This design was run with modified .lib files in place of the original ASAP7 PDK's. Gate delays, capacitances and power were changed (see the excerpt below), so these are not the results of the original ASAP7. The PDK's .lef, .gds and wire RC files are unchanged.

File: src/rtl/nios2_oci_trace_pkg.sv
// Shared types and constants for the OCI trace monitor.
// State encoding, saturation limits and the width helper used by the FIFO and the top level.
package nios2_oci_trace_pkg;

  typedef enum logic [1:0] {
    RUN   = 2'd0,
    FLUSH = 2'd1,
    DONE  = 2'd2
  } trace_state_t;

  localparam logic [31:0] CAPTURE_MAX = '1;
  localparam logic [15:0] LOST_MAX    = '1;

  // Ceiling log2, used to size pointers and the occupancy output.
  function automatic int clog2(input int value);
    int r;
    int v;
    r = 0;
    v = value - 1;
    while (v > 0) begin
      r++;
      v = v >> 1;
    end
    return r;
  endfunction

endpackage

File: src/rtl/nios2_oci_trace_monitor_if.sv
// Trace capture and drain bundle between the packer/drain side (master) and the monitor (slave).
interface nios2_oci_trace_monitor_if #(
  parameter int DCT_W = 30,
  parameter int CNT_W = 4
);
  logic [DCT_W-1:0]       dct_buffer;
  logic [CNT_W-1:0]       dct_count;
  logic                   dct_valid;
  logic                   rd_req;
  logic                   rd_valid;
  logic [DCT_W+CNT_W-1:0] rd_data;

  modport master (
    output dct_buffer, dct_count, dct_valid, rd_req,
    input  rd_valid, rd_data
  );

  modport slave (
    input  dct_buffer, dct_count, dct_valid, rd_req,
    output rd_valid, rd_data
  );
endinterface

File: src/rtl/nios2_oci_trace_fifo.sv
// Trace entry FIFO: array storage with registered read, extra-MSB pointers,
// and either drop-newest or overwrite-oldest behaviour when full.
module nios2_oci_trace_fifo
  import nios2_oci_trace_pkg::*;
#(
  parameter int W         = 34,
  parameter int DEPTH     = 16,
  parameter int WRAP_MODE = 0,
  localparam int AW       = clog2(DEPTH),
  localparam int PW       = AW + 1
) (
  input  logic          clk,
  input  logic          reset_n,
  input  logic          push,
  input  logic          pop,
  input  logic [W-1:0]  din,
  output logic [W-1:0]  dout,
  output logic          dout_valid,
  output logic [PW-1:0] level,
  output logic          empty,
  output logic          accepted,
  output logic          lost
);

  logic [W-1:0]  mem [DEPTH];
  logic [PW-1:0] wr_ptr_reg, rd_ptr_reg;
  logic [PW-1:0] wr_ptr_next, rd_ptr_next;
  logic [W-1:0]  dout_reg;
  logic          dout_valid_reg;
  logic          full, do_pop, do_write, do_drop, do_evict;

  assign level = wr_ptr_reg - rd_ptr_reg;
  assign empty = (wr_ptr_reg == rd_ptr_reg);
  assign full  = (wr_ptr_reg[AW] != rd_ptr_reg[AW]) &&
                 (wr_ptr_reg[AW-1:0] == rd_ptr_reg[AW-1:0]);
  assign do_pop = pop && !empty;

  // A pop in the same cycle always frees a slot, so only a lone push into a full FIFO loses data.
  always_comb begin
    do_write = 1'b0;
    do_drop  = 1'b0;
    do_evict = 1'b0;
    if (push) begin
      if (!full || do_pop) begin
        do_write = 1'b1;
      end else if (WRAP_MODE != 0) begin
        do_write = 1'b1;
        do_evict = 1'b1;
      end else begin
        do_drop = 1'b1;
      end
    end
  end

  assign accepted    = do_write;
  assign lost        = do_drop || do_evict;
  assign wr_ptr_next = wr_ptr_reg + PW'(do_write);
  assign rd_ptr_next = rd_ptr_reg + PW'(do_pop || do_evict);

  always_ff @(posedge clk) begin
    if (do_write) begin
      mem[wr_ptr_reg[AW-1:0]] <= din;
    end
  end

  // Read-before-write: a push+pop on the same slot returns the old entry.
  always_ff @(posedge clk or negedge reset_n) begin
    if (!reset_n) begin
      wr_ptr_reg     <= '0;
      rd_ptr_reg     <= '0;
      dout_reg       <= '0;
      dout_valid_reg <= 1'b0;
    end else begin
      wr_ptr_reg     <= wr_ptr_next;
      rd_ptr_reg     <= rd_ptr_next;
      dout_valid_reg <= do_pop;
      if (do_pop) begin
        dout_reg <= mem[rd_ptr_reg[AW-1:0]];
      end
    end
  end

  assign dout       = dout_reg;
  assign dout_valid = dout_valid_reg;

endmodule

File: src/rtl/nios2_oci_trace_monitor.sv
// OCI trace monitor: captures packer words into a FIFO, counts captures/losses, sequences end-of-test.
// Optional macro NIOS2_OCI_TRACE_DISPLAY_EN enables simulation-only trace and summary printing.
module nios2_oci_trace_monitor
  import nios2_oci_trace_pkg::*;
#(
  parameter int DCT_W     = 30,
  parameter int CNT_W     = 4,
  parameter int DEPTH     = 16,
  parameter int WRAP_MODE = 0,
  localparam int LEVEL_W  = clog2(DEPTH) + 1
) (
  input  logic                 clk,
  input  logic                 reset_n,
  nios2_oci_trace_monitor_if.slave bus,
  input  logic                 test_ending,
  input  logic                 test_has_ended,
  output logic [LEVEL_W-1:0]   fifo_level,
  output logic [31:0]          capture_count,
  output logic [15:0]          lost_count,
  output logic                 overflow,
  output logic                 end_done
);

  trace_state_t       state_reg;
  logic               end_done_reg;
  logic               overflow_reg;
  logic [31:0]        capture_count_reg;
  logic [15:0]        lost_count_reg;
  logic               push, fifo_empty, fifo_accepted, fifo_lost, last_pop;
  logic [LEVEL_W-1:0] level;

  assign push = bus.dct_valid && (bus.dct_count != '0) && (state_reg == RUN);

  nios2_oci_trace_fifo #(
    .W         (DCT_W + CNT_W),
    .DEPTH     (DEPTH),
    .WRAP_MODE (WRAP_MODE)
  ) u_fifo (
    .clk        (clk),
    .reset_n    (reset_n),
    .push       (push),
    .pop        (bus.rd_req),
    .din        ({bus.dct_count, bus.dct_buffer}),
    .dout       (bus.rd_data),
    .dout_valid (bus.rd_valid),
    .level      (level),
    .empty      (fifo_empty),
    .accepted   (fifo_accepted),
    .lost       (fifo_lost)
  );

  // FLUSH never pushes, so the FIFO is empty after this cycle if it already is or the last entry is popped.
  assign last_pop = (level == LEVEL_W'(1)) && bus.rd_req;

  always_ff @(posedge clk or negedge reset_n) begin
    if (!reset_n) begin
      state_reg    <= RUN;
      end_done_reg <= 1'b0;
    end else if (test_has_ended) begin
      state_reg    <= DONE;
      end_done_reg <= 1'b1;
    end else begin
      case (state_reg)
        RUN: begin
          if (test_ending) begin
            state_reg <= FLUSH;
          end
        end
        FLUSH: begin
          if (fifo_empty || last_pop) begin
            state_reg    <= DONE;
            end_done_reg <= 1'b1;
          end
        end
        DONE: begin
          end_done_reg <= 1'b1;
        end
        default: begin
          state_reg    <= RUN;
          end_done_reg <= 1'b0;
        end
      endcase
    end
  end

  always_ff @(posedge clk or negedge reset_n) begin
    if (!reset_n) begin
      capture_count_reg <= '0;
      lost_count_reg    <= '0;
      overflow_reg      <= 1'b0;
    end else begin
      if (fifo_accepted && (capture_count_reg != CAPTURE_MAX)) begin
        capture_count_reg <= capture_count_reg + 32'd1;
      end
      if (fifo_lost) begin
        overflow_reg <= 1'b1;
        if (lost_count_reg != LOST_MAX) begin
          lost_count_reg <= lost_count_reg + 16'd1;
        end
      end
    end
  end

  assign fifo_level    = level;
  assign capture_count = capture_count_reg;
  assign lost_count    = lost_count_reg;
  assign overflow      = overflow_reg;
  assign end_done      = end_done_reg;

`ifdef NIOS2_OCI_TRACE_DISPLAY_EN
  logic summary_shown_reg;

  always_ff @(posedge clk or negedge reset_n) begin
    if (!reset_n) begin
      summary_shown_reg <= 1'b0;
    end else begin
      if (fifo_accepted) begin
        $display("TRACE t=%0t cnt=%0d buf=%h", $time, bus.dct_count, bus.dct_buffer);
      end
      if ((state_reg == DONE) && !summary_shown_reg) begin
        summary_shown_reg <= 1'b1;
        $display("TRACE summary capture_count=%0d lost_count=%0d overflow=%0b",
                 capture_count_reg, lost_count_reg, overflow_reg);
      end
    end
  end
`else
`endif

endmodule

File: src/flat_wrapper.sv
// flat-port wrapper written by rule: the top's interface ports become plain ports
module nios2_oci_trace_monitor_flat import nios2_oci_trace_pkg::*;
#(
  parameter int DCT_W     = 30,
  parameter int CNT_W     = 4,
  parameter int DEPTH     = 16,
  parameter int WRAP_MODE = 0,
  localparam int LEVEL_W  = clog2(DEPTH) + 1
)
  (clk, reset_n, test_ending, test_has_ended, fifo_level, capture_count, lost_count, overflow, end_done, bus_dct_buffer, bus_dct_count, bus_dct_valid, bus_rd_req, bus_rd_valid, bus_rd_data);
  nios2_oci_trace_monitor_if #(.DCT_W(DCT_W), .CNT_W(CNT_W)) bus_i ();
  input  logic clk;
  input  logic reset_n;
  input  logic test_ending;
  input  logic test_has_ended;
  output logic [LEVEL_W-1:0] fifo_level;
  output logic [31:0] capture_count;
  output logic [15:0] lost_count;
  output logic overflow;
  output logic end_done;
  input wire logic [$bits(bus_i.dct_buffer)-1:0] bus_dct_buffer;
  input wire logic [$bits(bus_i.dct_count)-1:0] bus_dct_count;
  input wire logic [$bits(bus_i.dct_valid)-1:0] bus_dct_valid;
  input wire logic [$bits(bus_i.rd_req)-1:0] bus_rd_req;
  output wire logic [$bits(bus_i.rd_valid)-1:0] bus_rd_valid;
  output wire logic [$bits(bus_i.rd_data)-1:0] bus_rd_data;
  assign bus_i.dct_buffer = bus_dct_buffer;
  assign bus_i.dct_count = bus_dct_count;
  assign bus_i.dct_valid = bus_dct_valid;
  assign bus_i.rd_req = bus_rd_req;
  assign bus_rd_valid = bus_i.rd_valid;
  assign bus_rd_data = bus_i.rd_data;
  nios2_oci_trace_monitor #(.DCT_W(DCT_W), .CNT_W(CNT_W), .DEPTH(DEPTH), .WRAP_MODE(WRAP_MODE)) u_core (.clk(clk), .reset_n(reset_n), .bus(bus_i), .test_ending(test_ending), .test_has_ended(test_has_ended), .fifo_level(fifo_level), .capture_count(capture_count), .lost_count(lost_count), .overflow(overflow), .end_done(end_done));
endmodule
File: config.mk
export PLATFORM = asap7
export DESIGN_NAME = nios2_oci_trace_monitor_flat
export DESIGN_NICKNAME = d
export VERILOG_FILES = /design/src/rtl/nios2_oci_trace_pkg.sv /design/src/rtl/nios2_oci_trace_monitor_if.sv /design/src/rtl/nios2_oci_trace_fifo.sv /design/src/rtl/nios2_oci_trace_monitor.sv /design/src/flat_wrapper.sv
export SDC_FILE = /design/constraint.sdc
export NUM_CORES = 1
export LEC_CHECK = 0
export BC_NLDM_LIB_FILES = /design/modified/asap7sc7p5t_AO_RVT_FF_nldm_211120.lib /design/modified/asap7sc7p5t_INVBUF_RVT_FF_nldm_220122.lib /design/modified/asap7sc7p5t_OA_RVT_FF_nldm_211120.lib /design/modified/asap7sc7p5t_SIMPLE_RVT_FF_nldm_211120.lib /design/modified/asap7sc7p5t_SEQ_RVT_FF_nldm_220123.lib
export BUFFER_PORTS_ARGS = -buffer_cell BUFx2_ASAP7_75t_R
export CORE_MARGIN = 1
export CORE_UTILIZATION = 32
export CORNER = BC
export CTS_CLUSTER_DIAMETER = 40
export DETAILED_ROUTE_END_ITERATION = 8
export GPL_TIMING_DRIVEN = 0
export PLACE_DENSITY = 0.6
export SLEW_MARGIN = 20
export SYNTH_ARGS = -nofsm -noshare
export SYNTH_HDL_FRONTEND = slang
export SYNTH_SLANG_ARGS = --single-unit
export TNS_END_PERCENT = 100
File: constraint.sdc
# times in ps, capacitances in fF
create_clock -name clk -period 530 [get_ports clk]
set_input_delay 106 -clock clk [delete_from_list [all_inputs] [get_ports clk]]
set_output_delay 106 -clock clk [all_outputs]
set_load 0.5 [all_outputs]
File: asap7_excerpts/config.mk
# From asap7/config.mk (excerpt)
# The design's config.mk overrides what is set with ?=.
export DONT_USE_CELLS          = *x1p*_ASAP7* *xp*_ASAP7*
export DONT_USE_CELLS          += SDF* ICG*
export MIN_ROUTING_LAYER       ?= M2
export MIN_CLK_ROUTING_LAYER   ?= M4
export MAX_ROUTING_LAYER       ?= M7
File: asap7_excerpts/tech.lef
# From asap7/lef/asap7_tech_1x_201209.lef (excerpt)
LAYER M2
  TYPE ROUTING ;
  DIRECTION HORIZONTAL ;
  WIDTH 0.018 ;
  PITCH 0.045 0.036 ;
END M2
LAYER M3
  TYPE ROUTING ;
  DIRECTION VERTICAL ;
  PITCH 0.036 ;
  WIDTH 0.018 ;
END M3
LAYER M4
  TYPE ROUTING ;
  DIRECTION HORIZONTAL ;
  PITCH 0.048 ;
  WIDTH 0.024 ;
END M4
LAYER M5
  TYPE ROUTING ;
  DIRECTION VERTICAL ;
  PITCH 0.048 ;
  WIDTH 0.024 ;
END M5
LAYER M6
  TYPE ROUTING ;
  DIRECTION HORIZONTAL ;
  PITCH 0.064 ;
  WIDTH 0.032 ;
END M6
LAYER M7
  TYPE ROUTING ;
  DIRECTION VERTICAL ;
  PITCH 0.064 ;
  WIDTH 0.032 ;
  TYPE ROUTING ;
  DIRECTION VERTICAL ;
END M7
# From asap7/lef/asap7sc7p5t_28_R_1x_220121a.lef (excerpt)
SITE asap7sc7p5t
  CLASS CORE ;
  SIZE 0.054 BY 0.270 ;
END asap7sc7p5t
File: asap7_excerpts/setRC.tcl
# From asap7/setRC.tcl (excerpt)
# Resistance in kohm and capacitance in fF, per um of wire. Final timing uses extracted values instead.
set_layer_rc -layer M2 -resistance 4.62311E-02 -capacitance 1.84542E-01
set_layer_rc -layer M3 -resistance 3.63251E-02 -capacitance 1.53955E-01
set_layer_rc -layer M4 -resistance 2.03083E-02 -capacitance 1.89434E-01
set_layer_rc -layer M5 -resistance 1.93005E-02 -capacitance 1.71593E-01
set_layer_rc -layer M6 -resistance 1.18619E-02 -capacitance 1.76146E-01
set_layer_rc -layer M7 -resistance 1.25311E-02 -capacitance 1.47030E-01
set_wire_rc -signal -resistance 3.23151E-02 -capacitance 1.73323E-01
set_wire_rc -clock -resistance 5.13971E-02 -capacitance 1.44549E-01
File: asap7_excerpts/modified/cells.lib
/* modified .lib (not the original values) */
/* An excerpt, not the whole library; the values are the modified ones that the flow read. Cells:
   for some kinds of gate, the type with the most instances after synthesis of the first run. It
   also covers part of the worst setup path after layout of the first run. Some of that path's arcs
   have their delay table, with only the index points near the path's slews and loads. Of an arc's
   conditions, only those that set its delay on the path are kept. The other tables are samples, cut
   to their first index points. Units and nominal conditions, the same in each file, are given once.
   Everything else is left out. */
/* /design/modified/asap7sc7p5t_AO_RVT_FF_nldm_211120.lib (modified) */
library (asap7sc7p5t_AO_RVT_FF_nldm_211120) {
  delay_model : table_lookup;
  capacitive_load_unit (1,ff);
  leakage_power_unit : "1pW";
  time_unit : "1ps";
  voltage_unit : "1V";
  nom_voltage : 0.77;
  lu_table_template (delay_template_7x7_x1) {
    variable_1 : input_net_transition;
    variable_2 : total_output_net_capacitance;
  }
  power_lut_template (power_template_7x7_x1) {
    variable_1 : input_transition_time;
    variable_2 : total_output_net_capacitance;
  }
  cell (AO21x1_ASAP7_75t_R) {
    area : 0.08748;
    leakage_power () {
      value : 68.8927;
    }
    pin (Y) {
      direction : output;
      function : "(A1 * A2) + (B)";
      timing () {
        related_pin : "A1";
        timing_sense : positive_unate;
        timing_type : combinational;
        cell_rise (delay_template_7x7_x1) {
          index_1 ("5, 10, 20");
          index_2 ("0.72, 1.44");
          values ( \
            "9.72135, 11.5147", \
            "10.4135, 12.2098", \
            "11.5596, 13.3888" \
          );
        }
      }
      internal_power () {
        related_pin : "B";
        when : "(!A1 * !A2)";
        rise_power (power_template_7x7_x1) {
          index_1 ("5, 10");
          index_2 ("0.72, 1.44, 2.88");
          values ( \
            "0.0984048, 0.103034, 0.107049", \
            "0.0936798, 0.0974892, 0.101645" \
          );
        }
      }
    }
    pin (A1) {
      direction : input;
      capacitance : 0.489806;
    }
    pin (A2) {
      direction : input;
      capacitance : 0.500997;
    }
    pin (B) {
      direction : input;
      capacitance : 0.501226;
    }
  }
}
/* /design/modified/asap7sc7p5t_INVBUF_RVT_FF_nldm_220122.lib (modified) */
library (asap7sc7p5t_INVBUF_RVT_FF_nldm_211120) {
  lu_table_template (delay_template_7x7_x1) {
    variable_1 : input_net_transition;
    variable_2 : total_output_net_capacitance;
  }
  cell (BUFx2_ASAP7_75t_R) {
    area : 0.0729;
    leakage_power () {
      value : 133.947;
    }
    pin (Y) {
      direction : output;
      function : "A";
      timing () {
        related_pin : "A";
        timing_sense : positive_unate;
        timing_type : combinational;
        cell_fall (delay_template_7x7_x1) {
          index_1 ("10, 20, 40, 80");
          index_2 ("1.44, 2.88, 5.76, 11.52, 23.04");
          values ( \
            "13.9807, 16.0379, 19.5591, 26.0132, 38.5437", \
            "16.8875, 18.9528, 22.4765, 28.8914, 41.4149", \
            "21.3092, 23.4949, 27.1387, 33.6378, 46.1774", \
            "27.4667, 29.8231, 33.5673, 40.2464, 52.7527" \
          );
        }
      }
    }
    pin (A) {
      direction : input;
      capacitance : 0.565501;
    }
  }
  cell (INVx1_ASAP7_75t_R) {
    area : 0.04374;
    leakage_power () {
      value : 38.8133;
    }
    pin (Y) {
      direction : output;
      function : "!A";
      timing () {
        related_pin : "A";
        timing_sense : negative_unate;
        timing_type : combinational;
        cell_rise (delay_template_7x7_x1) {
          index_1 ("20, 40");
          index_2 ("5.76, 11.52");
          values ( \
            "20.5998, 33.6792", \
            "26.6295, 39.9162" \
          );
        }
      }
    }
    pin (A) {
      direction : input;
      capacitance : 0.499113;
    }
  }
}
/* /design/modified/asap7sc7p5t_OA_RVT_FF_nldm_211120.lib (modified) */
library (asap7sc7p5t_OA_RVT_FF_nldm_211120) {
  lu_table_template (delay_template_7x7_x1) {
    variable_1 : input_net_transition;
    variable_2 : total_output_net_capacitance;
  }
  cell (OA211x2_ASAP7_75t_R) {
    area : 0.11664;
    leakage_power () {
      value : 126.35;
    }
    pin (Y) {
      direction : output;
      function : "(A1 * B * C) + (A2 * B * C)";
      timing () {
        related_pin : "A1";
        timing_sense : positive_unate;
        timing_type : combinational;
        cell_rise (delay_template_7x7_x1) {
          index_1 ("5, 10");
          index_2 ("1.44, 2.88, 5.76");
          values ( \
            "17.2295, 19.7967, 24.0368", \
            "18.493, 20.9751, 25.2355" \
          );
        }
      }
    }
    pin (A1) {
      direction : input;
      capacitance : 0.568224;
    }
    pin (A2) {
      direction : input;
      capacitance : 0.59894;
    }
    pin (B) {
      direction : input;
      capacitance : 0.458868;
    }
    pin (C) {
      direction : input;
      capacitance : 0.469624;
    }
  }
}
/* /design/modified/asap7sc7p5t_SIMPLE_RVT_FF_nldm_211120.lib (modified) */
library (asap7sc7p5t_SIMPLE_RVT_FF_nldm_250407) {
  lu_table_template (delay_template_7x7) {
    variable_1 : input_net_transition;
    variable_2 : total_output_net_capacitance;
  }
  power_lut_template (power_template_7x7) {
    variable_1 : input_transition_time;
    variable_2 : total_output_net_capacitance;
  }
  cell (AND3x1_ASAP7_75t_R) {
    area : 0.08748;
    cell_leakage_power : 67.0616;
    leakage_power () {
      value : 67.0616;
    }
    pin (Y) {
      direction : output;
      function : "(A * B * C)";
      timing () {
        related_pin : "A";
        timing_sense : positive_unate;
        timing_type : combinational;
        cell_rise (delay_template_7x7) {
          index_1 ("5, 10");
          index_2 ("0.72, 1.44");
          values ( \
            "16.6758, 19.386", \
            "18.0052, 20.7004" \
          );
        }
      }
    }
    pin (A) {
      direction : input;
      capacitance : 0.705588;
    }
    pin (B) {
      direction : input;
      capacitance : 0.661443;
    }
    pin (C) {
      direction : input;
      capacitance : 0.69705;
    }
  }
  cell (MAJx2_ASAP7_75t_R) {
    area : 0.13122;
    cell_leakage_power : 219.756;
    leakage_power () {
      value : 219.756;
    }
    pin (Y) {
      direction : output;
      function : "(A * B) + (A * C) + (B * C)";
      timing () {
        related_pin : "A";
        timing_sense : positive_unate;
        timing_type : combinational;
        when : "(!B * C)";
        cell_rise (delay_template_7x7) {
          index_1 ("20, 40, 80, 160");
          index_2 ("1.44, 2.88, 5.76");
          values ( \
            "23.8206, 26.735, 31.7194", \
            "28.5036, 31.4469, 36.5148", \
            "34.642, 37.6624, 42.7621", \
            "42.4014, 45.6441, 50.8447" \
          );
        }
      }
    }
    pin (A) {
      direction : input;
      capacitance : 0.673291;
    }
    pin (B) {
      direction : input;
      capacitance : 1.27571;
    }
    pin (C) {
      direction : input;
      capacitance : 1.0986;
    }
  }
  cell (NAND2x1_ASAP7_75t_R) {
    area : 0.08748;
    cell_leakage_power : 96.3901;
    leakage_power () {
      value : 96.3901;
    }
    pin (Y) {
      direction : output;
      function : "(!A) + (!B)";
      timing () {
        related_pin : "B";
        timing_sense : negative_unate;
        timing_type : combinational;
        cell_fall (delay_template_7x7) {
          index_1 ("40, 80");
          index_2 ("1.44, 2.88");
          values ( \
            "10.0679, 14.2602", \
            "12.0615, 17.6845" \
          );
        }
      }
    }
    pin (A) {
      direction : input;
      capacitance : 1.12214;
    }
    pin (B) {
      direction : input;
      capacitance : 1.12377;
    }
  }
  cell (NOR2x1_ASAP7_75t_R) {
    area : 0.08748;
    cell_leakage_power : 55.0475;
    leakage_power () {
      value : 55.0475;
    }
    pin (Y) {
      direction : output;
      function : "(!A * !B)";
      timing () {
        related_pin : "A";
        timing_sense : negative_unate;
        timing_type : combinational;
        cell_rise (delay_template_7x7) {
          index_1 ("5, 10, 20");
          index_2 ("0.72, 1.44, 2.88");
          values ( \
            "8.92376, 11.4083, 16.2677", \
            "10.5267, 13.0905, 17.9742", \
            "12.5917, 15.6485, 21.0751" \
          );
        }
      }
      internal_power () {
        related_pin : "B";
        rise_power (power_template_7x7) {
          index_1 ("5, 10, 20");
          index_2 ("0.72, 1.44, 2.88");
          values ( \
            "0.576949, 0.590283, 0.601006", \
            "0.562125, 0.573182, 0.587754", \
            "0.559505, 0.565116, 0.574409" \
          );
        }
      }
    }
    pin (A) {
      direction : input;
      capacitance : 0.827974;
    }
    pin (B) {
      direction : input;
      capacitance : 0.839184;
    }
  }
  cell (OR3x1_ASAP7_75t_R) {
    area : 0.08748;
    cell_leakage_power : 106.298;
    leakage_power () {
      value : 106.298;
    }
    pin (Y) {
      direction : output;
      function : "(A) + (B) + (C)";
      timing () {
        related_pin : "A";
        timing_sense : positive_unate;
        timing_type : combinational;
        cell_rise (delay_template_7x7) {
          index_1 ("5, 10");
          index_2 ("0.72, 1.44, 2.88");
          values ( \
            "13.8799, 16.7719, 22.1925", \
            "15.8352, 18.7308, 24.1618" \
          );
        }
      }
    }
    pin (A) {
      direction : input;
      capacitance : 0.699454;
    }
    pin (B) {
      direction : input;
      capacitance : 0.65611;
    }
    pin (C) {
      direction : input;
      capacitance : 0.691507;
    }
  }
  cell (TIEHIx1_ASAP7_75t_R) {
    area : 0.04374;
    cell_leakage_power : 0.951331;
    leakage_power () {
      value : 0.951331;
    }
    pin (H) {
      direction : output;
      function : "1";
    }
  }
  cell (XNOR2x2_ASAP7_75t_R) {
    area : 0.16038;
    cell_leakage_power : 189.869;
    leakage_power () {
      value : 189.869;
    }
    pin (Y) {
      direction : output;
      function : "(A * B) + (!A * !B)";
      timing () {
        related_pin : "B";
        timing_sense : negative_unate;
        timing_type : combinational;
        when : "!A";
        cell_fall (delay_template_7x7) {
          index_1 ("10, 20");
          index_2 ("1.44, 2.88, 5.76");
          values ( \
            "35.8065, 39.4061, 45.3141", \
            "38.4619, 42.0632, 47.9846" \
          );
        }
      }
    }
    pin (A) {
      direction : input;
      capacitance : 1.17964;
    }
    pin (B) {
      direction : input;
      capacitance : 1.10563;
    }
  }
}
/* /design/modified/asap7sc7p5t_SEQ_RVT_FF_nldm_220123.lib (modified) */
library (asap7sc7p5t_SEQ_RVT_FF_nldm_220123) {
  lu_table_template (delay_template_7x7) {
    variable_1 : input_net_transition;
    variable_2 : total_output_net_capacitance;
  }
  power_lut_template (passive_power_template_7x1) {
    variable_1 : input_transition_time;
  }
  cell (DFFASRHQNx1_ASAP7_75t_R) {
    area : 0.37908;
    pin (QN) {
      direction : output;
      function : "IQN";
      timing () {
        related_pin : "CLK";
        timing_sense : non_unate;
        timing_type : rising_edge;
        cell_fall (delay_template_7x7) {
          index_1 ("10, 20");
          index_2 ("0.72, 1.44");
          values ( \
            "34.2491, 37.7801", \
            "36.7711, 40.2965" \
          );
        }
      }
    }
    pin (CLK) {
      direction : input;
      capacitance : 0.503152;
    }
    pin (D) {
      direction : input;
      capacitance : 0.623429;
    }
    pin (RESETN) {
      direction : input;
      capacitance : 0.802909;
    }
    pin (SETN) {
      direction : input;
      capacitance : 1.16446;
    }
    ff (IQN,IQNN) {
      clear : "!SETN";
      clocked_on : "CLK";
      next_state : "!D";
      preset : "!RESETN";
    }
  }
  cell (DFFHQNx1_ASAP7_75t_R) {
    area : 0.2916;
    leakage_power () {
      value : 185.359;
    }
    pin (QN) {
      direction : output;
      function : "IQN";
    }
    pin (CLK) {
      direction : input;
      capacitance : 0.52201;
      internal_power () {
        when : "(!D * !QN)";
        fall_power (passive_power_template_7x1) {
          index_1 ("5, 10, 20");
          values ( \
            "0.978117, 0.970222, 0.963195" \
          );
        }
      }
    }
    pin (D) {
      direction : input;
      capacitance : 0.62135;
    }
    ff (IQN,IQNN) {
      clocked_on : "CLK";
      next_state : "!D";
    }
  }
}
(results with the modified .lib)
# After elaboration in Yosys (flattened, before gate mapping)
# Memory sizes are Yosys's and may differ from the RTL's. A register that Yosys moved wholly into a read port is not among the register bits.
# Cells that the tools add are included.
# W data, S select, Z words.
[totals]
register_bits = 63
ramBits = 544
output_inout_bits = 90
wordCells = 55
memories = 1
[classes]
n_addsub = 5
eq_ne = 12
muxes = 13
n_reduce_logical = 16
[mem_list]
columns = ["memory", "depth", "word_bits", "rd", "rd_clocked_by_memory_dff", "write_ports", "line_no", "rtl"]
rows = [
  ["u_core.u_fifo.mem", 16, 34, 1, 1, 1, "nios2_oci_trace_fifo.sv:25", "logic [W-1:0] mem [DEPTH];"],
]
[op_table]
columns = ["op", "count"]
rows = [
  ["$add A32 B1 Y32 const B", 1],
  ["$ne A32 B32 Y1 const B", 1],
  ["$add A16 B1 Y16 const B", 1],
  ["$ne A16 B16 Y1 const B", 1],
  ["$add A5 B1 Y5", 2],
  ["$mux W1", 8],
  ["$logic_and A1 B1 Y1", 6],
  ["$mux W2", 3],
  ["$pmux W2 S3", 1],
  ["$eq A5 B1 Y1 const B", 1],
  ["$eq A5 B5 Y1", 1],
  ["$sub A5 B5 Y5", 1],
  ["$eq A4 B4 Y1", 1],
  ["$ne A2 B2 Y1 const B", 2],
  ["$reduce_and A2 Y1", 2],
  ["$reduce_bool A4 Y1", 1],
  ["$logic_not A1 Y1", 3],
  ["$ne A3 B2 Y1 const B", 1],
  ["$ne A3 B3 Y1 const B", 1],
  ["$pmux W1 S3", 1],
  ["$reduce_and A3 Y1", 1],
  ["$eq A2 B1 Y1 const B", 1],
  ["$eq A2 B2 Y1 const B", 1],
  ["$logic_not A2 Y1", 1],
  ["other kinds (2)", 3],
]

# Depth between registers and ports, before layout
# Gate-level depths: netlist of the first run.
[depth]
depth_word = 8
ltp_mapped = 11

# Cells and area by module
# Synthesis of the first run repeated with hierarchy kept, for this count alone.
[hier_totals]
cells_unflattened = 3363
hier_area_um2 = 442.372
[modules_own_cells]
columns = ["mod", "instances", "cells_per_inst", "area_per_inst_um2"]
rows = [
  ["nios2_oci_trace_fifo", 1, 3099, 402.831],
  ["nios2_oci_trace_monitor", 1, 264, 39.541],
]

# Worst setup path before layout of the first run
# Ideal clock, no wire load.
[synth_timing]
path_type = "register -> output"
start = "reg u_core.u_fifo.rd_ptr_reg[0]"
end = "out fifo_level[4]"
t_arrival_ps = 230.9
t_required_ps = 424.0
setup_slack_ps = 193.1
path_stages_with_launch = 10
n_path_buf = 3
cell_sequence = "DFFASRHQNx1 BUFx2 BUFx2 BUFx2 INVx1 NAND2x1 FAx1 MAJx2 MAJx2 XNOR2x2"
[synth_via]
elab_chain_len = 1
[synth_lines]
columns = ["element", "line_no", "rtl"]
rows = [
  ["start, declared", "nios2_oci_trace_fifo.sv:26", "logic [PW-1:0] wr_ptr_reg, rd_ptr_reg;"],
  ["start signal, assigned", "nios2_oci_trace_fifo.sv:75", "rd_ptr_reg <= rd_ptr_next;"],
  ["$sub A5 B5 Y5", "nios2_oci_trace_fifo.sv:32", "assign level = wr_ptr_reg - rd_ptr_reg;"],
  ["end, declared", "flat_wrapper.sv:16", "output logic [LEVEL_W-1:0] fifo_level;"],
]
# No other way between the ends.

# Final worst setup path of the first run
# Same ends and word-level chain as after synthesis.

# Cells and area after synthesis of the first run, for the excerpt's cell types
[synth_cell_usage]
columns = ["cell", "count", "total_area_um2"]
rows = [
  ["DFFHQNx1", 544, 158.630],
  ["AO21x1", 421, 36.829],
  ["NOR2x1", 419, 36.654],
  ["NAND2x1", 409, 35.779],
  ["INVx1", 368, 16.096],
  ["BUFx2", 281, 20.485],
  ["OA211x2", 274, 31.959],
  ["OR3x1", 194, 16.971],
  ["DFFASRHQNx1", 97, 36.771],
  ["AND3x1", 66, 5.774],
  ["XNOR2x2", 38, 6.094],
  ["MAJx2", 2, 0.262],
  ["TIEHIx1", 1, 0.044],
  ["types not in the excerpt (18)", 289, 30.808],
  ["all cells", 3403, 433.157],
]

# Worst setup path after layout of the first run, arc by arc
# Loads are pin plus wire capacitance. Wire resistance can move a delay away from a plain table lookup.
[layout_path_start]
path_type = "register -> output"
launch_clk_at_ps = 70.0
[layout_path_arcs]
columns = ["cell", "arc", "edges", "input_wire_delay_ps", "in_slew_ps", "fanout", "output_load_fF", "arc_delay_ps", "t_out_ps"]
rows = [
  ["DFFASRHQNx1", "CLK -> QN", "rise -> fall", 0.0, 12.7, 1, 0.58, 34.2, 104.2],
  ["BUFx2", "A -> Y", "fall -> fall", 0.0, 11.8, 5, 3.81, 17.6, 121.8],
  ["BUFx2", "A -> Y", "fall -> fall", 0.3, 12.3, 10, 11.27, 24.6, 146.8],
  ["BUFx2", "A -> Y", "fall -> fall", 3.7, 33.2, 10, 12.46, 32.2, 182.7],
  ["INVx1", "A -> Y", "fall -> rise", 2.0, 34.3, 9, 10.20, 33.9, 218.6],
  ["NAND2x1", "B -> Y", "rise -> fall", 3.1, 60.3, 1, 1.83, 12.3, 234.1],
  ["FAx1", "CI -> CON", "fall -> rise", 0.2, 17.6, 2, 2.29, 28.9, 263.2],
  ["MAJx2", "A -> Y", "rise -> rise", 0.2, 48.9, 1, 1.19, 29.3, 292.7],
  ["MAJx2", "C -> Y", "rise -> rise", 0.1, 10.5, 1, 3.48, 24.3, 317.1],
  ["XNOR2x2", "B -> Y", "rise -> fall", 1.1, 19.2, 2, 2.88, 41.7, 359.9],
  ["BUFx2", "A -> Y", "fall -> fall", 0.5, 17.3, 1, 0.71, 15.0, 375.4],
]
[layout_path_end]
t_arrival_ps = 375.5
t_required_ps = 424.0
setup_slack_ps = 48.5

(results with the modified .lib)
==> summary.md, run 1 <==
| Metric | Value |
|---|---|
| Final critical-path required period | `between 400 and 500 ps` |
| R2R setup slack | `about 150 ps` |
| Power per cell area | `roughly 14000 mW/mm2` |
| Routed wl M4 | `approximately 1800 um` |
| CP max-delay cell | `XNOR2x2` |
| Max Slew Vio Count | `0` |
| Final worst path period share | `90.84%` |
| Leading cell type in the layout, fill and taps excluded | `DFFHQNx1` |
| CTS Buf Count | `36` |
| Clock skew | `between 10 and 15 ps` |
| Yosys reg bits | `641` |
| Static Leak | `roughly 370 nW` |
| Max FFs per register | `544` |
| WL/cell | `roughly 3.5 um` |
| Post-Synthesis Cells | `3403` |
| Hold endpoint | `u_core.overflow` |
| Final wirelength | `14310 um` |
| Worst hold slack | `32.85 ps` |
| Async SR Flop Fraction | `15.13%` |
| Placed insts | `a little under 4000` |
| Min-Delay Path Depth | `1` |
| Post-DP HPWL | `9428 um` |
| VDD IR max | `5237 uV` |
| Initial Utilization | `32.36%` |
| Quantity of gates resized following cts | `0` |
| Remaining DRCs | `0` |
| Seq/Total Area, Yosys | `about 45%` |
| Startpoint Class | `flip-flop` |
| Max frequency | `2077 MHz` |
| Skew-Pair Late Insertion Delay | `72 ps` |
| Final setup viols | `0` |
| Input/output buffers | `129` |
| Yosys Warn Count | `1` |
| Placed instance area | `457.3 um2` |
| Least-Margin Pin Slew | `around 120 ps` |
| Max-cap violations | `0` |
| CTS clk-pin slew, worst paths | `13 ps` |
| Clk sink count | `641` |
| Hold buffers post-CTS | `0` |
| Share of cells above drive strength 1 | `27.06%` |
| Syn Std Cell Area | `roughly 430 um2` |
| Worst-path cell chain | `BUFx2 > BUFx2 > BUFx2 > INVx1 > NAND2x1 > FAx1 > MAJx2 > MAJx2 > XNOR2x2 > BUFx2` |
| Clk buf depth | `3` |
| Core area | `roughly 0.0013 mm2` |
| Die Wd | `38.79 um` |
| Final ANT Viol Nets | `0` |
| First-pass GRT wire length | `between 15000 and 20000 um` |
| Slew HR | `between 60% and 70%` |
| Overflow after GRT | `0` |
| CP required | `424 ps` |
| Critical Path End Type | `primary output` |
| Slowest Stage Delay on Critical Path | `42 ps` |
| Worst R2R End | `u_core.u_fifo.mem[8][18]` |
| DIE AREA | `0.001505 mm2` |
| Gpl congestion | `0.6096` |
| Setup bufs post-CTS | `0` |
| M2 wire length | `5573 um` |
| WL M3 | `6576 um` |
| Crit path max fanout | `10` |
| RSZ-0062 raised after global routing | `no` |
| Total power | `6.568 mW` |
| CTS H-tree lvls | `2` |
| Finished Layout Cells | `4034` |
| Layout Area Growth over Synthesis | `9.317%` |
| Ys flop type | `DFFHQNx1` |
| Largest net degree at the start of global routing | `41` |
| Final Instance Area | `~470 um2` |
| DR iter-0 viols | `943` |
| Number of global-route vias before repair | `between 20000 and 30000` |
| R2r startpoint | `u_core.u_fifo.rd_ptr_reg[3]` |
| Unique masters post-synth | `31` |
| Vias per inst | `8.209` |
| Io pins | `130` |
| GRT Total Usage | `10.94%` |
| Hold/Removal Path Class | `flip-flop to flip-flop` |
| Hold Fails Final Rpt | `0` |
| Final #Nets | `3709` |
| Most frequent cells in the layout | `DFFHQNx1 (544), AO21x1 (421), NOR2x1 (419)` |
| R2R depth | `8` |
| Most frequent CP cell | `BUFx2` |
| Drt pass-1 iters | `4` |
| CTS tree | `built` |
| Status | `completed` |
| Num rows | `135` |
| WP data arrival | `~380 ps` |
| Syn avg cell area | `0.1273 um2` |
| Critical path class | `flip-flop to primary output` |
| Via count | `about 33000` |
| Setup tns final | `0 ps` |
| Die height | `38.79 um` |
| CTS root buf | `BUFx8` |
| Min-delay src | `u_core.overflow` |
| Antenna fix cells | `0` |
-- worst max path at each step --
stage | end | from | slack (ps) | cells past startpoint
floorplan | fifo_level[4] | u_core.u_fifo.rd_ptr_reg[0] | 193 | 9
global placement | u_core.u_fifo.mem[11][23] | bus_dct_count[1] | 123 | 9
detailed placement | u_core.u_fifo.mem[11][23] | bus_dct_count[1] | 123 | 9
CTS | fifo_level[4] | u_core.u_fifo.rd_ptr_reg[0] | 52 | 10
global route | fifo_level[4] | u_core.u_fifo.rd_ptr_reg[0] | 41 | 10
finish | fifo_level[4] | u_core.u_fifo.rd_ptr_reg[0] | 49 | 10
-- layout make-up --
class | count | area, um2
sequential | 641 | 195.4
fill | 6422 | 864.9
tap | 338 | 9.856
inverter | 368 | 16.10
clock inverter | 18 | 2.770
clock buffer | 48 | 13.47
buffer | 284 | 20.78
timing repair buffer | 131 | 10.06
tie | 97 | 4.243
multi-input combinational | 2109 | 200.8
-- kinds of logic (layout without fill, tap and decap cells) --
group	after synthesis	after routing	synth area share, %
AOI/OAI and AO/OA	894	894	20.70
xor gates and xnor gates	48	48	1.794
adders and majority gates	3	3	0.1077
buffers and inverters	652	849	8.513
DFF	641	641	45.11
other	1	97	0.01010
and+or+nand+nor	1164	1164	23.76
-- worst max-delay path, delay by kind of cell (launching register included) --
family | cells | cell delay, ps
flip-flops | 1 | 34
AND/OR/NAND/NOR | 1 | 12
buffers and inverters | 5 | 123
XOR/XNOR | 1 | 42
adder cells (fa/ha/maj) | 3 | 83
-- power breakdown --
part / switching, mW / internal (mW)
clock: 0.702 / 1.08
sequential: 0.0139 / 2.47
combinational: 1.28 / 1.01
total: 2.00 / 4.57
-- metal layers --
metal | track usage [%] | vias up | share of wire, %
M1 | - | 11560 | -
M7 | 0 | - | 0
M3 | 21.39 | 2576 | 46
M6 | 0.02438 | 0 | 0.028
M2 | 26.77 | 18750 | 39
M4 | 3.430 | 229 | 13
M5 | 1.849 | 4 | 2.4
-- cells in the mapped netlist (6+ instances only) --
cell / count / area (um2)
OA211x2: 274 / 31.96
NOR2x1: 419 / 36.65
AND3x1: 66 / 5.774
OR2x2: 6 / 0.5249
AO21x1: 421 / 36.83
XNOR2x2: 38 / 6.094
AND2x2: 20 / 1.750
AND4x1: 9 / 0.9185
OA21x2: 176 / 17.96
DFFASRHQNx1: 97 / 36.77
OR5x1: 12 / 1.400
OR4x1: 22 / 2.245
OAI21x1: 16 / 1.866
INVx1: 368 / 16.10
NAND2x1: 409 / 35.78
BUFx2: 281 / 20.48
OR3x1: 194 / 16.97
DFFHQNx1: 544 / 158.6
-- through the flow --
| step | worst slack [ps] | utilization (%) |
|---|---|---|
| after CTS | 51.76 | 35.38 |
| final | 48.53 | 35.38 |
| after detailed placement | 123.3 | 34.16 |
| after global placement | 123.3 | 34.12 |
| after floorplan | 193.1 | - |
| after global routing | 41.18 | 35.38 |
No activity file was read; power rests on OpenSTA's default activity.
==> run 2, diff against run 1 <==
CORE_UTILIZATION = 43   (was 32)
PLACE_DENSITY = 0.72   (was 0.6)
(results with the modified .lib)
==> summary.md, run 2 (same netlist as run 1, synthesis figures left out) <==
| Metric | Value |
|---|---|
| Post-DP HPWL | `8788 um` |
| Clk buf depth | `3` |
| P_sw | `1.928 mW` |
| Family with the most delay on the worst path | `buffers and inverters` |
| Number of global-route vias before repair | `around 27000` |
| WP data arrival | `366 ps` |
| Area of the multi-input gates | `200.8 um2` |
| Final wirelength | `13100 um` |
| Final worst path period share | `89.08%` |
| Slew HR | `65.20%` |
| CTS Buf Count | `36` |
| Critical Path End Type | `primary output` |
| Most frequent cells in the layout | `DFFHQNx1 (544), AO21x1 (421), NOR2x1 (419)` |
| Final setup viols | `0` |
| Hold/Removal Path Class | `flip-flop to flip-flop` |
| Hold buffers post-CTS | `0` |
| DR iter-0 viols | `797` |
| Sequential Power Share | `38.2%` |
| Clock skew | `between 9 and 10 ps` |
| Quantity of gates resized following cts | `0` |
| Input/output buffers | `129` |
| Die height | `33.74 um` |
| Critical path class | `flip-flop to primary output` |
| CTS H-tree lvls | `2` |
| Finished Layout Cells | `3989` |
| Leading cell type in the layout, fill and taps excluded | `DFFHQNx1` |
| Setup bufs post-CTS | `0` |
| Placed insts | `slightly below 4000` |
| Io pins | `130` |
| DIE AREA | `roughly 0.0011 mm2` |
| First-pass GRT wire length | `18010 um` |
| Hold Fails Final Rpt | `0` |
| Max-cap violations | `0` |
| Startpoint Class | `flip-flop` |
| Most frequent CP cell | `BUFx2` |
| CTS clk-pin slew, worst paths | `21 ps` |
| Final ANT Viol Nets | `0` |
| Overflow after GRT | `0` |
| Fill count | `about 5000` |
| Static Leak | `between 300 and 400 nW` |
| Worst-path cell chain | `BUFx2 > BUFx2 > BUFx2 > INVx1 > NAND2x1 > FAx1 > MAJx2 > MAJx2 > XNOR2x2 > BUFx2` |
| Die Wd | `roughly 34 um` |
| Final #Nets | `around 3700` |
| Power per cell area | `13820 mW/mm2` |
| Gpl congestion | `0.6224` |
| RSZ-0062 raised after global routing | `no` |
| CTS tree | `built` |
| Final critical-path required period | `472.1 ps` |
| Sw Share | `~30%` |
| Layout Area Growth over Synthesis | `8.805%` |
| Num rows | `117` |
| Max FFs per register | `544` |
| Via count | `32700` |
| Int Pwr | `between 4 and 5 mW` |
| Antenna fix cells | `0` |
| Initial Utilization | `between 40% and 50%` |
| Max Slew Vio Count | `0` |
| Largest net degree at the start of global routing | `43` |
| Core area | `roughly 0.001 mm2` |
| Crit path max fanout | `10` |
| VDD IR max | `5379 uV` |
| CTS root buf | `BUFx8` |
| Buffers and inverters on the worst path | `5` |
| Sequential standard cell area | `195.4 um2` |
| Combinational group share of total power | `around a third` |
| GRT Total Usage | `13.27%` |
| Skew-Pair Late Insertion Delay | `71 ps` |
| CP required | `424 ps` |
| Drt pass-1 iters | `4` |
| Remaining DRCs | `0` |
| CP max-delay cell | `XNOR2x2` |
| Clk sink count | `around 640` |
| Vias per inst | `approximately 8.2` |
| Max frequency | `2118 MHz` |
| WL/cell | `3.284 um` |
| Setup tns final | `0 ps` |
| Clock Power Share | `27.2%` |
| Slowest Stage Delay on Critical Path | `roughly 40 ps` |
| Least-Margin Pin Slew | `111.4 ps` |
| Share of cells above drive strength 1 | `26.92%` |
| Status | `completed` |
[run 2: changes by cell type in the layout (fill, tap and decap cells not counted), moves of 2 or more]
cell          before  now
INVx1            371  376
BUFx4              2    0
BUFx4f             3    7
BUFx2            411  409
INVx2              0    3
CKINVDCx5p33       2    0
INVx3              6    2
[run 2: power groups by stage]
| stage | combinational [mW] | clock (mW) | sequential (mW) |
|---|---|---|---|
| after floorplan | 1.65 | 0 | 2.57 |
| after global placement | 2.20 | 0 | 2.57 |
| after detailed placement | 2.20 | 0 | 2.57 |
| after CTS | 2.21 | 1.77 | 2.49 |
| after global routing | 2.29 | 1.82 | 2.49 |
| final | 2.25 | 1.77 | 2.49 |
[run 2: layout make-up]
class	count	share of cell area (%)
Inverter	368	3.415
Clock buffer	49	2.957
Clock inverter	17	0.2970
Timing Repair Buffer	131	2.135
Sequential cell	641	41.46
Tie cell	97	0.9002
Multi-Input combinational cell	2109	42.61
Buffer	284	4.408
Tap cell	293	1.813
[run 2: worst paths after layout]
| path | start | endpoint | slack [ps] | cells past startpoint |
|---|---|---|---|---|
| worst min-delay path | u_core.overflow | u_core.overflow | 33 | 1 |
| max in group asynchronous | reset_n | u_core.u_fifo.dout[15] | 417 | 2 |
| worst max register to register | u_core.u_fifo.wr_ptr_reg[0] | u_core.u_fifo.dout[15] | 155 | 9 |
| worst max-delay path | u_core.u_fifo.rd_ptr_reg[0] | fifo_level[4] | 58 | 10 |
| worst min register to register | u_core.overflow | u_core.overflow | 33 | 1 |
| min in group asynchronous | reset_n | u_core.capture_count[15] | 43 | 1 |
[run 2: metrics by stage]
step	setup slack (ps)	area [um2]	util (%)	hold WS [ps]	power, mW
after floorplan	193.1	437.4	-	31.04	4.220
after global routing	54.51	471.3	47.07	34.91	6.588
after global placement	129.5	455.3	45.47	32.57	4.772
after detailed placement	128.4	456.0	45.54	32.73	4.775
after CTS	65.38	471.3	47.07	33.04	6.470
final	57.89	471.3	47.07	33.07	6.513
[run 2: metal layers]
| layer | wire length [um] | part of all wire [%] | GRT usage [%] | up-vias |
|---|---|---|---|---|
| M1 | - | - | - | 11560 |
| M2 | 4573 | 35 | 31.23 | 17940 |
| M3 | 6007 | 46 | 25.89 | 2899 |
| M4 | 2020 | 15 | 4.730 | 295 |
| M5 | 496 | 3.8 | 3.227 | 9 |
| M6 | 3 | 0.023 | 0 | 0 |
| M7 | 0 | 0 | 0 | - |
[run 2: worst reg2reg max path, stage by stage, from the launching register on]
cell         delay (ps)
DFFASRHQNx1          37
BUFx2                20
XOR2x2               41
OR4x1                60
OR2x2                42
NAND2x1              14
BUFx2                32
INVx1                50
BUFx2                46
OA21x2               26
